## src/rtl/fetch_sequencer.sv

```systemverilog
// fetch_sequencer
//
// Program-counter controller for the processor front end. Owns the fetch
// address, applies redirects (branch restart, CALL, RET), keeps a hardware
// return-address stack, opens a fixed-length flush window after each redirect
// and halts the core on QUIT or on a RET with an empty stack.
//
// Ports:
//   clk              clock
//   rst              synchronous active-high reset
//   start_i          leave IDLE and begin fetching at address 0
//   stall_i          hold PC (back-pressure from fetch/decode)
//   restart_i        resolved taken redirect from branch logic
//   restart_addr_i   redirect target
//   op_valid_i       decode-stage opcode valid
//   op_i             decode-stage opcode (QUIT / CALL / RET recognised)
//   op_addr_i        address of the decoded instruction
//   call_target_i    CALL target address
//   pc_o             current fetch address
//   fetch_en_o       fetch request this cycle
//   flush_o          kill younger in-flight instructions
//   halted_o         core halted
//   ras_depth_o      return-address stack occupancy
//   ras_overflow_o   sticky: CALL while stack full
//   ras_underflow_o  sticky: RET while stack empty

module fetch_sequencer #(
    parameter int unsigned IA_WIDTH     = 12,
    parameter int unsigned RAS_DEPTH    = 8,
    parameter int unsigned FLUSH_CYCLES = 2
) (
    input  logic                         clk,
    input  logic                         rst,
    input  logic                         start_i,
    input  logic                         stall_i,
    input  logic                         restart_i,
    input  logic [IA_WIDTH-1:0]          restart_addr_i,
    input  logic                         op_valid_i,
    input  logic [6:0]                   op_i,
    input  logic [IA_WIDTH-1:0]          op_addr_i,
    input  logic [IA_WIDTH-1:0]          call_target_i,
    output logic [IA_WIDTH-1:0]          pc_o,
    output logic                         fetch_en_o,
    output logic                         flush_o,
    output logic                         halted_o,
    output logic [$clog2(RAS_DEPTH):0]   ras_depth_o,
    output logic                         ras_overflow_o,
    output logic                         ras_underflow_o
);

    localparam int unsigned PtrW   = $clog2(RAS_DEPTH);
    localparam int unsigned DepthW = PtrW + 1;
    localparam int unsigned CntW   = $clog2(FLUSH_CYCLES + 1);

    localparam logic [6:0] OpQuit = 7'b1111000;
    localparam logic [6:0] OpCall = 7'b1111011;
    localparam logic [6:0] OpRet  = 7'b1111100;

    localparam logic [DepthW-1:0] DepthFull  = DepthW'(RAS_DEPTH);
    localparam logic [CntW-1:0]   FlushLoad  = CntW'(FLUSH_CYCLES);
    localparam logic [CntW-1:0]   CntOne     = CntW'(1);

    typedef enum logic [1:0] {
        StIdle,
        StRun,
        StFlush,
        StHalt
    } state_e;

    state_e                state_q;
    logic [IA_WIDTH-1:0]   pc_q;
    logic [CntW-1:0]       cnt_q;
    logic [DepthW-1:0]     depth_q;
    logic [IA_WIDTH-1:0]   stack_q [RAS_DEPTH];
    logic                  overflow_q;
    logic                  underflow_q;

    // Decode-stage opcode classification
    logic is_call, is_ret, is_quit;
    assign is_call = op_valid_i && (op_i == OpCall);
    assign is_ret  = op_valid_i && (op_i == OpRet);
    assign is_quit = op_valid_i && (op_i == OpQuit);

    logic                  stack_full, stack_empty;
    logic [DepthW-1:0]     depth_inc, depth_dec;
    logic [PtrW-1:0]       push_idx, pop_idx;
    logic [IA_WIDTH-1:0]   ret_addr, pc_inc;

    assign stack_full  = (depth_q == DepthFull);
    assign stack_empty = (depth_q == '0);
    assign depth_inc   = depth_q + DepthW'(1);
    assign depth_dec   = depth_q - DepthW'(1);
    // Push index is only used when not full, so depth fits in PtrW bits.
    assign push_idx    = depth_q[PtrW-1:0];
    assign pop_idx     = depth_dec[PtrW-1:0];
    assign ret_addr    = op_addr_i + IA_WIDTH'(1);
    assign pc_inc      = pc_q + IA_WIDTH'(1);

    always_ff @(posedge clk) begin
        if (rst) begin
            state_q     <= StIdle;
            pc_q        <= '0;
            cnt_q       <= '0;
            depth_q     <= '0;
            overflow_q  <= 1'b0;
            underflow_q <= 1'b0;
        end else begin
            unique case (state_q)
                StIdle: begin
                    if (start_i) begin
                        state_q <= StRun;
                        pc_q    <= '0;
                    end
                end

                StRun: begin
                    if (restart_i) begin
                        // Any decode op in this cycle is younger than the branch: drop it.
                        pc_q    <= restart_addr_i;
                        cnt_q   <= FlushLoad;
                        state_q <= StFlush;
                    end else if (is_call) begin
                        if (stack_full) begin
                            overflow_q <= 1'b1;
                        end else begin
                            stack_q[push_idx] <= ret_addr;
                            depth_q           <= depth_inc;
                        end
                        pc_q    <= call_target_i;
                        cnt_q   <= FlushLoad;
                        state_q <= StFlush;
                    end else if (is_ret) begin
                        if (stack_empty) begin
                            // No valid return target: stop rather than fetch garbage.
                            underflow_q <= 1'b1;
                            state_q     <= StHalt;
                        end else begin
                            depth_q <= depth_dec;
                            pc_q    <= stack_q[pop_idx];
                            cnt_q   <= FlushLoad;
                            state_q <= StFlush;
                        end
                    end else if (is_quit) begin
                        state_q <= StHalt;
                    end else if (!stall_i) begin
                        pc_q <= pc_inc;
                    end
                end

                StFlush: begin
                    if (restart_i) begin
                        pc_q  <= restart_addr_i;
                        cnt_q <= FlushLoad;
                    end else begin
                        if (!stall_i) begin
                            pc_q <= pc_inc;
                        end
                        if (cnt_q != '0) begin
                            cnt_q <= cnt_q - CntOne;
                        end
                        // Leave as the counter reaches zero so flush_o spans exactly
                        // FLUSH_CYCLES cycles.
                        if (cnt_q <= CntOne) begin
                            state_q <= StRun;
                        end
                    end
                end

                StHalt: begin
                    // Frozen until reset.
                end

                default: begin
                    state_q <= StIdle;
                end
            endcase
        end
    end

    assign pc_o            = pc_q;
    assign fetch_en_o      = ((state_q == StRun) || (state_q == StFlush)) && !stall_i;
    assign flush_o         = (state_q == StFlush) && (cnt_q != '0);
    assign halted_o        = (state_q == StHalt);
    assign ras_depth_o     = depth_q;
    assign ras_overflow_o  = overflow_q;
    assign ras_underflow_o = underflow_q;

endmodule

```

## config.mk

```make
export PLATFORM = ihp-sg13g2
export DESIGN_NAME = fetch_sequencer
export DESIGN_NICKNAME = d
export VERILOG_FILES = /design/src/rtl/fetch_sequencer.sv
export SDC_FILE = /design/constraint.sdc
export NUM_CORES = 1
export LEC_CHECK = 0
export BUFFER_PORTS_ARGS = -buffer_cell sg13g2_buf_2
export CORE_MARGIN = 24
export CORE_UTILIZATION = 40
export CTS_BUF_LIST = sg13g2_buf_4
export DETAILED_ROUTE_END_ITERATION = 8
export SETUP_SLACK_MARGIN = 0.2
export SLEW_MARGIN = 10
export SYNTH_ARGS = -nofsm -noshare
export SYNTH_HDL_FRONTEND = slang
export SYNTH_SLANG_ARGS = --single-unit
export TNS_END_PERCENT = 100
```

## constraint.sdc

```tcl
create_clock -name clk -period 2.44 [get_ports clk]
set_input_delay 0.122 -clock clk [delete_from_list [all_inputs] [get_ports clk]]
set_output_delay 0.122 -clock clk [all_outputs]
set_load 0.03 [all_outputs]
```

* After elaboration in Yosys (flattened, before gate mapping)
Memory sizes are Yosys's and may differ from the RTL's.
Cells that the tools add are included.
** Storage, ports and cells
- Memories :: 1
- Bits in registers :: 22
- Logic and storage cells :: 87
- Latch bits :: 0
- Memory bits (writable) :: 96
- Memory bits (read-only) :: 0
** Memories
- stack_q :: depth 8, bits a word 12, read ports 1, clocked after memory_dff 0, write ports 1, RTL line 74 : logic [IA_WIDTH-1:0] stack_q [RAS_DEPTH];
** Cells by class
- Multiply operators :: 0
- $lt $le $gt $ge :: 1
- Add/subtract/negate cells :: 5
- Shifts and indexed selects :: 0
- Divide/modulo/power cells :: 0
- Bitwise operators :: 2
- Muxes and demuxes :: 35
- Reduce and logical (&&, ||, !) cells :: 19
- Equal/unequal tests :: 18
** Operators by type and width (count)
- $mux W12 :: 8
- $pmux W12 S3 :: 1
- $mux W2 :: 13
- $add A12 B1 Y12 const B :: 2
- $eq A7 B7 Y1 const B :: 3
- $mux W4 :: 4
- $ne A5 B5 Y1 const B :: 3
- $reduce_and A5 Y1 :: 3
- $reduce_and A4 Y1 :: 3
- $ne A2 B2 Y1 const B :: 5
- $ne A4 B4 Y1 const B :: 2
- $mux W1 :: 7
- $pmux W2 S3 :: 1
- $reduce_bool A2 Y1 :: 3
- $logic_and A1 B1 Y1 :: 5
- $add A4 B1 Y4 const B :: 1
- $eq A2 B2 Y1 const B :: 2
- $eq A4 B4 Y1 const B :: 1
- $logic_not A4 Y1 :: 1
- $pmux W2 S2 :: 1
- $sub A4 B1 Y4 const B :: 1
- $ne A3 B3 Y1 const B :: 1
- $reduce_bool A3 Y1 :: 1
- $eq A2 B1 Y1 const B :: 1
- 6 further kinds :: 7

* Longest topological paths before layout
Gate-level depths: netlist (run 1).
- Word-level depth :: 7
- Gate-level depth with buffers :: 10

* Worst setup path before layout (run 1)
OpenSTA, ideal clock, no wires.
- Kind :: reg2reg
- From :: reg depth_q[2], in the netlist ras_depth_o[2]
- To :: reg pc_q[5], in the netlist pc_o[5]
- Path buffers :: 3
- Library setup time :: 0.130 ns
- Period minus slack after synthesis :: 1.427 ns
- Arrival :: 1.297 ns
- Path slack :: 1.013 ns
- Cell stages (with the launch flop) :: 8
- Path through :: dfrbpq_1 > buf_2 > buf_2 > buf_1 > mux4_1 > nor3_1 > nor4_1 > nor3_1
** On the way
- Cells in the longest elaborated chain, start to end :: 7
- Elaborated cells between the ends (all ways) :: 10
** Ends and longest elaborated chain
- start, declared :: RTL line 73 : logic [DepthW-1:0] depth_q;
- start signal, assigned :: RTL line 127 : depth_q <= depth_inc;
- start signal, assigned :: RTL line 138 : depth_q <= depth_dec;
- $sub A4 B1 Y4 :: RTL line 92 : assign depth_dec = depth_q - DepthW'(1);
- $mem_v2 Z8 W12
- $mux W12 :: RTL line 133 : if (stack_empty) begin
- $mux W12 :: RTL line 132 : end else if (is_ret) begin
- $mux W12 :: RTL line 122 : end else if (is_call) begin
- $mux W12 :: RTL line 117 : if (restart_i) begin
- $pmux W12 S3 :: RTL line 108 : unique case (state_q)
- end signal, assigned :: RTL line 119 : pc_q <= restart_addr_i;
- end signal, assigned :: RTL line 129 : pc_q <= call_target_i;
- end signal, assigned :: RTL line 139 : pc_q <= stack_q[pop_idx];
- end, declared :: RTL line 71 : logic [IA_WIDTH-1:0] pc_q;
Parallel ways exist; a longest one is shown, timed or not. The select of a mux whose other input is x is not followed.
A chain may end at the register's enable or synchronous reset.

* Worst setup path in the final report (run 1)
- From :: reg state_q[1]
- To :: mem stack_q[4][5]
** On the way
- Cells in the longest elaborated chain, start to end :: 4
** Ends and longest elaborated chain
- start, declared :: RTL line 70 : state_e state_q;
- start signal, assigned :: RTL line 101 : state_q <= StIdle;
- start signal, assigned :: RTL line 111 : state_q <= StRun;
- start signal, assigned :: RTL line 121 : state_q <= StFlush;
- $eq A2 B1 Y1 :: RTL line 108
- $mux W1 :: RTL line 108
- $mux W1 :: RTL line 100 : if (rst) begin
- $mux W1 (not written as such) :: RTL line 126 : stack_q[push_idx] <= ret_addr;
- end, declared :: RTL line 74
Every way passes these cells.

==> results of run 1 <==
logic make-up (layout without fill, tap and decap cells):
kind of cell | after synthesis | count (layout) | share of synthesized area [%]
AND/OR/NAND/NOR | 264 | 264 | 19.2
AO/OA/AOI/OAI | 193 | 193 | 15.8
flip-flops | 118 | 118 | 49.1
buffers and inverters | 77 | 206 | 5.24
XOR/XNOR | 27 | 27 | 3.33
multiplexers | 27 | 27 | 7.21
other | 1 | 118 | 0.0617
what timing repair did:
action | CTS | global route
setup endpoints to repair | 0 | 0
hold buffers | 2 | 1
setup buffers | 0 | 0
endpoints found under the hold margin | 4 | 1
power breakdown:
group,internal (uW),switching (uW),total (uW)
logic,83.6,161,245
registers,2650,18.3,2660
clock network,743,556,1300
layout by cell type, fill, tap and decap left out, types with 7 or more instances in the layout:
cell,n
dfrbpq_1,118
tiehi,118
nand2_1,105
o21ai_1,102
buf_2,69
a21oi_1,61
buf_1,53
nor2_1,50
buf_4,49
inv_1,32
mux4_1,18
xnor2_1,17
nor3_1,17
nor2b_1,16
nand3_1,15
a221oi_1,15
nand2b_1,14
a22oi_1,13
and2_1,10
xor2_1,10
mux2_1,9
nand4_1,7
flip-flops by register name, summed over array words and instances, names as in the netlist:
register and count:
pc_o 12, state_q 2, ras_underflow_o 1, ras_depth_o 4
ras_overflow_o 1, cnt_q 2, stack_q 96
metal layers:
layer	track usage, %	share of wire, %
Metal4	0	1.2
Metal5	0	0
Metal2	15.6	48
Metal3	12.7	50
final cells by class:
type                       count  share of cell area, %
clock inverter                10                  0.390
tie                          118                   6.14
sequential                   118                   41.4
timing repair buffer         125                   7.60
clock buffer                  49                   5.10
multi-input combinational    511                   38.5
inverter                      22                  0.859
per-stage QoR:
| stage | total power (uW) | std cells | area (um^2) | setup slack [ps] | util, % |
|---|---|---|---|---|---|
| floorplan | 2840 | 824 | 12600 | 1010 | - |
| global placement | 2930 | 891 | 13100 | 636 | 46.1 |
| detailed placement | 2930 | 891 | 13100 | 603 | 46.1 |
| CTS | 4220 | 952 | 13900 | 638 | 48.9 |
| global route | 4360 | 953 | 13900 | 459 | 48.9 |
| finish | 4210 | 953 | 13900 | 635 | 48.9 |
worst paths after layout:
| path | startpoint | end | slack, ps | cells past startpoint |
|---|---|---|---|---|
| max | state_q[1] | stack_q[4][5] | 640 | 8 |
| min | restart_addr_i[6] | pc_o[6] | 60 | 4 |
| max reg2reg | state_q[1] | stack_q[4][5] | 640 | 8 |
| min reg2reg | stack_q[3][2] | stack_q[3][2] | 280 | 2 |
critical path: stages, from the launching register on:
cell and delay (ps):
dfrbpq_1 200, nand2b_1 220, nor4_1 250, buf_1 240, and2_1 180, nand2_1 220, buf_1 210, nand2_1 80
o21ai_1 60
==> impl_metrics.py, run 1 <==
metrics = {
    "die": {
        "die_h_um": 220,
        "rows": 44,
        "die_x_um": 220,
        "taps": 0,
        "core_um2": 28500,
        "initial_utilization_pct": 41.3,
        "ios": 70,
        "die-area_um2": 48200,
    },
    "timing": {
        "worstMarginPinSlew_ps": 676,
        "drv_slew": 0,
        "rsz0062_at_grt": "false",
        "worst_hold_slack_ps": 57.4,
        "fin_skew_ps": 11.5,
        "setup-tns-final_ps": 0,
        "hold_violations": 0,
        "fanout_violations": 1,
        "setup_viol": 0,
        "fin_crit_sh_pct": 74.0,
        "fmax_mhz": 554,
        "max_slew_margin_pct": 73.0,
        "period_needed_ps": 1800,
    },
    "yosys": {
        "syn_avg_cell_area_um2": 16.6,
        "synth_common_cells": "dfrbpq_1 (118), nand2_1 (105), o21ai_1 (102)",
        "ys.flop_type": "dfrbpq_1",
        "synthTopCellsByArea": "dfrbpq_1 (49%), o21ai_1 (7.9%), nand2_1 (6.5%)",
        "synth_warnings": 1,
        "synth_cell_types": 34,
        "netlist_area_um2": 11800,
        "synth_seq_area_share_pct": 49.1,
        "synthMostInstantiatedCell": "dfrbpq_1",
        "synth_largest_area_cell": "dfrbpq_1",
        "yosysTopAreaCellShare_pct": 49.1,
        "synthCells": 707,
        "ys_seq_elements": 118,
    },
    "cts": {
        "cts.clk_slew.worst_paths_ps": 30,
        "ctsResizeCount": 0,
        "root_buffer": "buf_4",
        "cts_tree": "built",
        "clkSinkCount": 118,
        "htree_num_levels": 5,
        "cts_buffers": 49,
        "clockBufferDepth": 3,
        "worstSkewPairLatency_ps": 390,
    },
    "placement": {
        "dp_hpwl_mm": 19.1,
        "io_buffers": 69,
        "gp_congestion": 0.560,
    },
    "job": {
        "maxCapViolCount": 0,
    },
    "critical_path": {
        "crit_required_ps": 2680,
        "cp_max_fo": 8,
        "critPathLaunchType": "flip-flop",
        "cp.arrival_ps": 2050,
        "critPathCaptureType": "flip-flop",
        "crit_type": "flip-flop to flip-flop",
    },
    "status": {
        "violations": "max-fanout violations",
        "status": "finished with violations",
    },
    "detailed_routing": {
        "drt-metal2-wl_mm": 12.0,
        "wl_per_cell_um": 26.0,
        "via_per_inst": 5.94,
        "dr_wl_metal3_mm": 12.5,
        "vias": 5662,
        "wl_metal4_um": 306,
        "ant_nets": 0,
        "remaining_drc_errors": 0,
        "drt_iter0_drc": 175,
        "routed_wl_mm": 24.8,
        "dr.pass1.iters": 4,
    },
    "cells_and_area": {
        "regArea_um2": 5780,
        "finalNetCount": 994,
        "layout-drive-gt1-share_pct": 13.4,
        "multi_input_area_um2": 5370,
        "antenna_cells": 0,
        "syn_to_final_growth_pct": 18.5,
        "fillers": 1685,
    },
    "global_route": {
        "grt_pass1_wl_mm": 39.1,
        "first_global_vias": 5982,
        "grt_max_degree": 17,
        "gr-total-overflow": 0,
        "grt_use_total_pct": 7.01,
        "antenna_found_initial": 0,
    },
    "power": {
        "leakagePower_uw": 0.961,
        "peakVddDrop_v": 0.00380,
        "power.density_nw_per_um2": 302,
    },
    "worst_hold_path": {
        "hp-class": "input pin to flip-flop",
    },
}
No activity file was read; power rests on OpenSTA's default activity.
==> inputs of run 2 (changes only) <==
ABC_AREA = 1   (was default)
clock period = 1.5 ns   (was 2.44 ns; I/O delays follow)
==> run 2 against run 1 <==
- the run still ends with max-fanout violations unresolved
- count of clock-buffer cells in the layout did not move
- combinational power rose to 5.8 times the previous value
- final cell count rose by 21%
- power rose by 94%
- sequential cell count did not move
- clock power rose by 63%
- core utilization rose by 9.3 points
- first-iteration DRC count rose by 100%
- worst setup slack got worse by 570 ps
- sequential power rose by 73%
- non-clock buffer count rose by 117
- global-route usage rose by 0.48 points
==> impl_metrics.py, run 2 <==
metrics = {
    "status": {
        "status": "finished with violations",
        "violations": "max-fanout violations",
    },
    "yosys": {
        "synth_seq_area_share_pct": 50.0,
        "ys_seq_elements": 118,
        "netlist_area_um2": 11600,
        "synth_warnings": 1,
        "synth_common_cells": "o21ai_1 (170), nand2_1 (157), dfrbpq_1 (118)",
        "syn_avg_cell_area_um2": 14.7,
        "synthCells": 786,
        "ys.flop_type": "dfrbpq_1",
        "synth_largest_area_cell": "dfrbpq_1",
        "synthMostInstantiatedCell": "o21ai_1",
        "yosysTopAreaCellShare_pct": 50.0,
        "synth_cell_types": 28,
        "synthTopCellsByArea": "dfrbpq_1 (50%), o21ai_1 (13%), nand2_1 (9.9%)",
    },
    "timing": {
        "worstMarginPinSlew_ps": 272,
        "drv_slew": 0,
        "hold_violations": 0,
        "fin_crit_sh_pct": 95.8,
        "rsz0062_at_grt": "true",
        "fmax_mhz": 696,
        "setup_viol": 0,
        "max_slew_margin_pct": 89.2,
        "fanout_violations": 1,
        "fin_skew_ps": 12.5,
        "setup_slack_ps": 62.6,
        "period_needed_ps": 1440,
    },
    "global_route": {
        "antenna_found_initial": 0,
        "gr-total-overflow": 0,
        "first_global_vias": 6286,
        "grt_max_degree": 17,
        "grt_pass1_wl_mm": 41.1,
        "grt_use_total_pct": 7.49,
    },
    "cells_and_area": {
        "mostFrequentLayoutCell": "o21ai_1",
        "max_flop_register": "stack_q",
        "fin_area_um2": 16500,
        "finalNetCount": 1194,
        "largest_reg_flops": 96,
        "layout-drive-gt1-share_pct": 29.1,
        "syn_to_final_growth_pct": 42.5,
        "final_cell_mix": "o21ai_1 (170), tiehi (118), dfrbpq_1 (112)",
        "antenna_cells": 0,
    },
    "power": {
        "seqPwrFrac_pct": 56.4,
        "p_int_uw": 6260,
        "combinationalPowerShare_pct": 17.5,
        "leakagePower_uw": 0.846,
        "peakVddDrop_v": 0.0213,
        "power.density_nw_per_um2": 495,
        "swShare_pct": 23.1,
        "clockPowerShare_pct": 26.1,
        "p_sw_uw": 1880,
    },
    "die": {
        "ios": 70,
        "core_um2": 28300,
        "rows": 44,
        "initial_utilization_pct": 40.9,
        "die_h_um": 218,
        "taps": 0,
        "die-area_um2": 47500,
        "die_x_um": 218,
    },
    "job": {
        "maxCapViolCount": 0,
    },
    "detailed_routing": {
        "highest_layer": "Metal4",
        "routed_wl_mm": 28.1,
        "via_per_inst": 5.59,
        "wl_metal4_mm": 1.06,
        "ant_nets": 0,
        "drt-metal2-wl_mm": 13.9,
        "dr_wl_metal3_mm": 13.2,
        "vias": 6447,
        "remaining_drc_errors": 0,
        "drt_iter0_drc": 357,
        "wl_per_cell_um": 24.4,
        "dr.pass1.iters": 4,
    },
    "critical_path": {
        "cp.arrival_ps": 1680,
        "cp_max_fo": 6,
        "r2r-start": "ras_depth_o[1]",
        "critPathCaptureType": "flip-flop",
        "crit_required_ps": 1750,
        "critPathLaunchType": "flip-flop",
        "crit_path_start": "ras_depth_o[1]",
        "crit_type": "flip-flop to flip-flop",
    },
    "cts": {
        "cts_buffers": 49,
        "cts.clk_slew.worst_paths_ps": 40,
        "worstSkewPairLatency_ps": 390,
        "root_buffer": "buf_4",
        "clkSinkCount": 118,
        "cts_tree": "built",
        "clockBufferDepth": 3,
        "htree_num_levels": 5,
    },
    "placement": {
        "place_ws_ps": 1.11,
        "place_area_um2": 13500,
        "dp_hpwl_mm": 20.0,
        "gp_congestion": 0.549,
        "io_buffers": 69,
    },
    "worst_hold_path": {
        "hp-class": "input pin to flip-flop",
        "worst_hold_startpoint": "restart_addr_i[2]",
    },
}
[run 2: cell count changes after synthesis, sizes merged, moves of 11 or more]
cell	previous run	this run
inv	22	65
a22oi	13	24
nor2	54	41
mux4	18	0
nand2	105	163
o21ai	102	170
[run 2: power groups by stage]
stage,clock network [uW],registers (uW),logic (uW)
floorplan,0,4740,668
global placement,0,4650,1230
detailed placement,0,4650,1230
CTS,2140,4600,1310
global route,2310,4610,1550
finish,2120,4600,1420
[run 2: layer usage]
metal / up-vias / GRT usage, %
Metal5: - / 0
Metal4: 0 / 0
Metal3: 165 / 13.2
Metal2: 2917 / 17.2
Metal1: 3365 / -
[run 2: logic make-up after synthesis]
group	share of synthesized area [%]
flops	50.0
buf+inv	7.05
xor+xnor	2.51
compound gates	22.5
simple gates	17.9
other cells	0.0628
[run 2: per-stage QoR]
step	util, %	hold WS (ps)	TNS, ps	cells	power, uW
finish	58.3	39.5	0	1153	8150
global route	58.3	11.6	-8.72	1153	8460
CTS	53.8	0.611	0	1127	8040
detailed placement	47.7	282	0	1017	5880
global placement	47.7	274	0	1017	5870
floorplan	-	219	0	903	5410
[run 2: timing repair]
| action | CTS | global route |
|---|---|---|
| gates resized for setup | 54 | 162 |
| setup buffers | 27 | 23 |
| setup endpoints to repair | 87 | 108 |
| endpoints found under the hold margin | 21 | 2 |
| hold buffers | 24 | 3 |
| pin swaps | 18 | 45 |
| cloned | 0 | 0 |
[run 2: path summary, 6_finish.rpt]
path,cells past startpoint,slack (ps),endpoint
setup / recovery,11,60,stack_q[3][1]
hold / removal,5,40,pc_o[2]
setup reg to reg,11,60,stack_q[3][1]
hold reg to reg,2,290,stack_q[6][6]
[run 2: area by class of cell]
cell class | count | area [um^2]
clock buffers | 49 | 711
clock inverters | 10 | 54.4
fillers | 1516 | 11800
inverters | 65 | 397
multi-input cells | 551 | 5360
flip-flops and latches | 118 | 5790
tie cells | 118 | 856
repair buffers | 242 | 3290
[run 2: critical path, cell delays in order, from the launching register on]
cell      delay (ps)
dfrbpq_2         220
nor2_2           110
nand2_2          120
buf_8            110
o21ai_1          130
nor2_2           110
buf_2            100
nand4_1           50
buf_4            150
buf_1            110
nand2_1           70
o21ai_1           50
==> inputs of run 3 (changes only) <==
CORE_UTILIZATION = 45   (was 40)
PLACE_DENSITY = 0.68   (was default)
==> run 3 against run 2 <==
- the flow finishes with violations (max-fanout violations, negative setup slack)
- die area is 8.7% lower
- combinational power hardly changed
- highest routed layer is now Metal5
- register-to-register slack worse by 80 ps
- clock skew is 2.3 ps higher
- sequential cell count stayed put
- non-clock buffer count is 23 higher
- routed wire length is 6.6% higher
- first-iteration DRC count is 16% higher
- final area is 2.7% higher
==> impl_metrics.py, run 3 (synthesis results as in run 2) <==
metrics = {
    "cells_and_area": {
        "finalNetCount": 1217,
        "largest_reg_flops": 96,
        "max_flop_register": "stack_q",
        "final_cell_mix": "o21ai_1 (170), tiehi (118), dfrbpq_1 (111)",
        "syn_to_final_growth_pct": 46.4,
        "mostFrequentLayoutCell": "o21ai_1",
        "antenna_cells": 0,
        "layout-drive-gt1-share_pct": 31.1,
    },
    "timing": {
        "rsz0062_at_grt": "true",
        "fin_crit_sh_pct": 101,
        "drv_slew": 0,
        "fanout_violations": 1,
        "worstMarginPinSlew_ps": 472,
        "hold_violations": 0,
        "setup_slack_ps": -18.5,
        "setup_viol": 1,
        "worst_hold_slack_ps": 8.90,
        "max_slew_margin_pct": 81.2,
        "period_needed_ps": 1520,
        "fin_skew_ps": 14.8,
        "fmax_mhz": 659,
    },
    "cts": {
        "clkSinkCount": 118,
        "cts_buffers": 49,
        "htree_num_levels": 5,
        "clockBufferDepth": 3,
        "cts_tree": "built",
        "worstSkewPairLatency_ps": 390,
        "cts.clk_slew.worst_paths_ps": 40,
        "root_buffer": "buf_4",
    },
    "global_route": {
        "grt_max_degree": 17,
        "grt_pass1_wl_mm": 41.9,
        "antenna_found_initial": 0,
        "gr-total-overflow": 0,
        "grt_use_total_pct": 8.48,
        "first_global_vias": 6414,
    },
    "critical_path": {
        "critical-path-max-stage-delay_ps": 190,
        "r2r-end": "pc_o[11]",
        "critPathCaptureType": "flip-flop",
        "regToRegSetupSlack_ps": -20,
        "reg2regPathDepth": 12,
        "critPathLaunchType": "flip-flop",
        "crit_type": "flip-flop to flip-flop",
        "r2r-start": "pc_o[1]",
        "cp.arrival_ps": 1780,
        "crit_required_ps": 1760,
        "cp_max_fo": 4,
        "cpMaxStageDelayCell": "dfrbpq_2",
        "cp_cell_sequence": "nand3_1 -> nor3_2 -> nand4_1 -> buf_2 -> nor3_2 -> buf_8 -> nand3_1 -> nand3_1 -> nand2_1 -> nand2_1 -> nand2_1 -> a21oi_1",
    },
    "worst_hold_path": {
        "worst_hold_startpoint": "restart_addr_i[2]",
        "min_path_cells": 5,
        "hp-class": "input pin to flip-flop",
        "min_delay_worst_endpoint": "pc_o[2]",
    },
    "placement": {
        "dp_hpwl_mm": 20.1,
        "io_buffers": 69,
        "place_ws_ps": -66.8,
        "gp_congestion": 0.496,
    },
    "status": {
        "status": "finished with violations",
        "violations": "max-fanout violations, negative setup slack",
    },
    "die": {
        "die_x_um": 208,
        "core_um2": 24800,
        "ios": 70,
        "initial_utilization_pct": 46.7,
        "die_h_um": 208,
        "taps": 0,
        "rows": 41,
        "die-area_um2": 43400,
    },
    "detailed_routing": {
        "routed_wl_mm": 30.0,
        "dr_wl_metal3_mm": 12.4,
        "wl_metal4_mm": 2.08,
        "drt_iter0_drc": 415,
        "highest_layer": "Metal5",
        "via_per_inst": 5.75,
        "dr.pass1.iters": 5,
        "drt-metal2-wl_mm": 15.6,
        "vias": 6758,
        "ant_nets": 0,
        "remaining_drc_errors": 0,
        "wl_per_cell_um": 25.5,
    },
    "job": {
        "maxCapViolCount": 0,
    },
    "power": {
        "power.density_nw_per_um2": 483,
        "leakagePower_uw": 0.613,
        "peakVddDrop_v": 0.0135,
    },
}
==> run 3: cell count changes in the layout (fill, tap and decap cells not counted), sizes merged <==
cell         delta
dlygate4sd3     -3
buf            +26
==> run 3: layout make-up <==
class / count / area, um^2
clock buffers: 49 / 711
clock inverters: 10 / 54.4
fillers: 1199 / 7850
inverters: 65 / 399
multi-input cells: 551 / 5410
flip-flops and latches: 118 / 5790
tie cells: 118 / 856
repair buffers: 265 / 3690
==> run 3: power breakdown <==
group / internal [uW] / switching [uW]
registers: 4490 / 105
logic: 544 / 898
clock network: 1210 / 917
total: 6250 / 1920
==> run 3: how the worst max path moves through the flow <==
stage / depth (start not counted) / slack, ps / from / to
floorplan: 10 / 110 / pc_o[1] / pc_o[10]
global placement: 16 / 20 / op_valid_i / stack_q[0][9]
global route: 12 / -130 / pc_o[1] / pc_o[11]
detailed placement: 16 / -70 / op_valid_i / stack_q[1][6]
finish: 12 / -20 / pc_o[1] / pc_o[11]
CTS: 11 / 130 / pc_o[0] / pc_o[10]
==> run 3: per-stage QoR <==
step	utilization (%)	TNS [ps]	power, uW	instances	cell area, um^2
floorplan	-	0	5410	903	12600
global placement	55.4	0	5850	1024	13700
detailed placement	55.4	-737	5860	1024	13700
CTS	61.6	0	8020	1135	15300
global route	68.3	-348	8470	1176	16900
finish	68.3	-18.5	8170	1176	16900
==> run 3: what timing repair did <==
action / in CTS / in global routing
setup endpoints to repair: 102 / 97
pin swaps: 20 / 50
endpoints found under the hold margin: 20 / 2
hold buffers: 22 / 2
gates resized for setup: 38 / 194
setup buffers: 30 / 39
==> run 3: metal layers <==
layer / vias to the layer above / GRT usage [%]
Metal1: 3407 / -
Metal2: 3065 / 20.5
Metal3: 284 / 13.7
Metal4: 2 / 0.473
Metal5: - / 0
==> run 3: critical path: cells and delay by family (launching register included) <==
kind,cells,cell delay (ps)
AOI/OAI and AO/OA,1,110
buffers and inverters,2,230
DFF,1,190
and+or+nand+nor,9,860
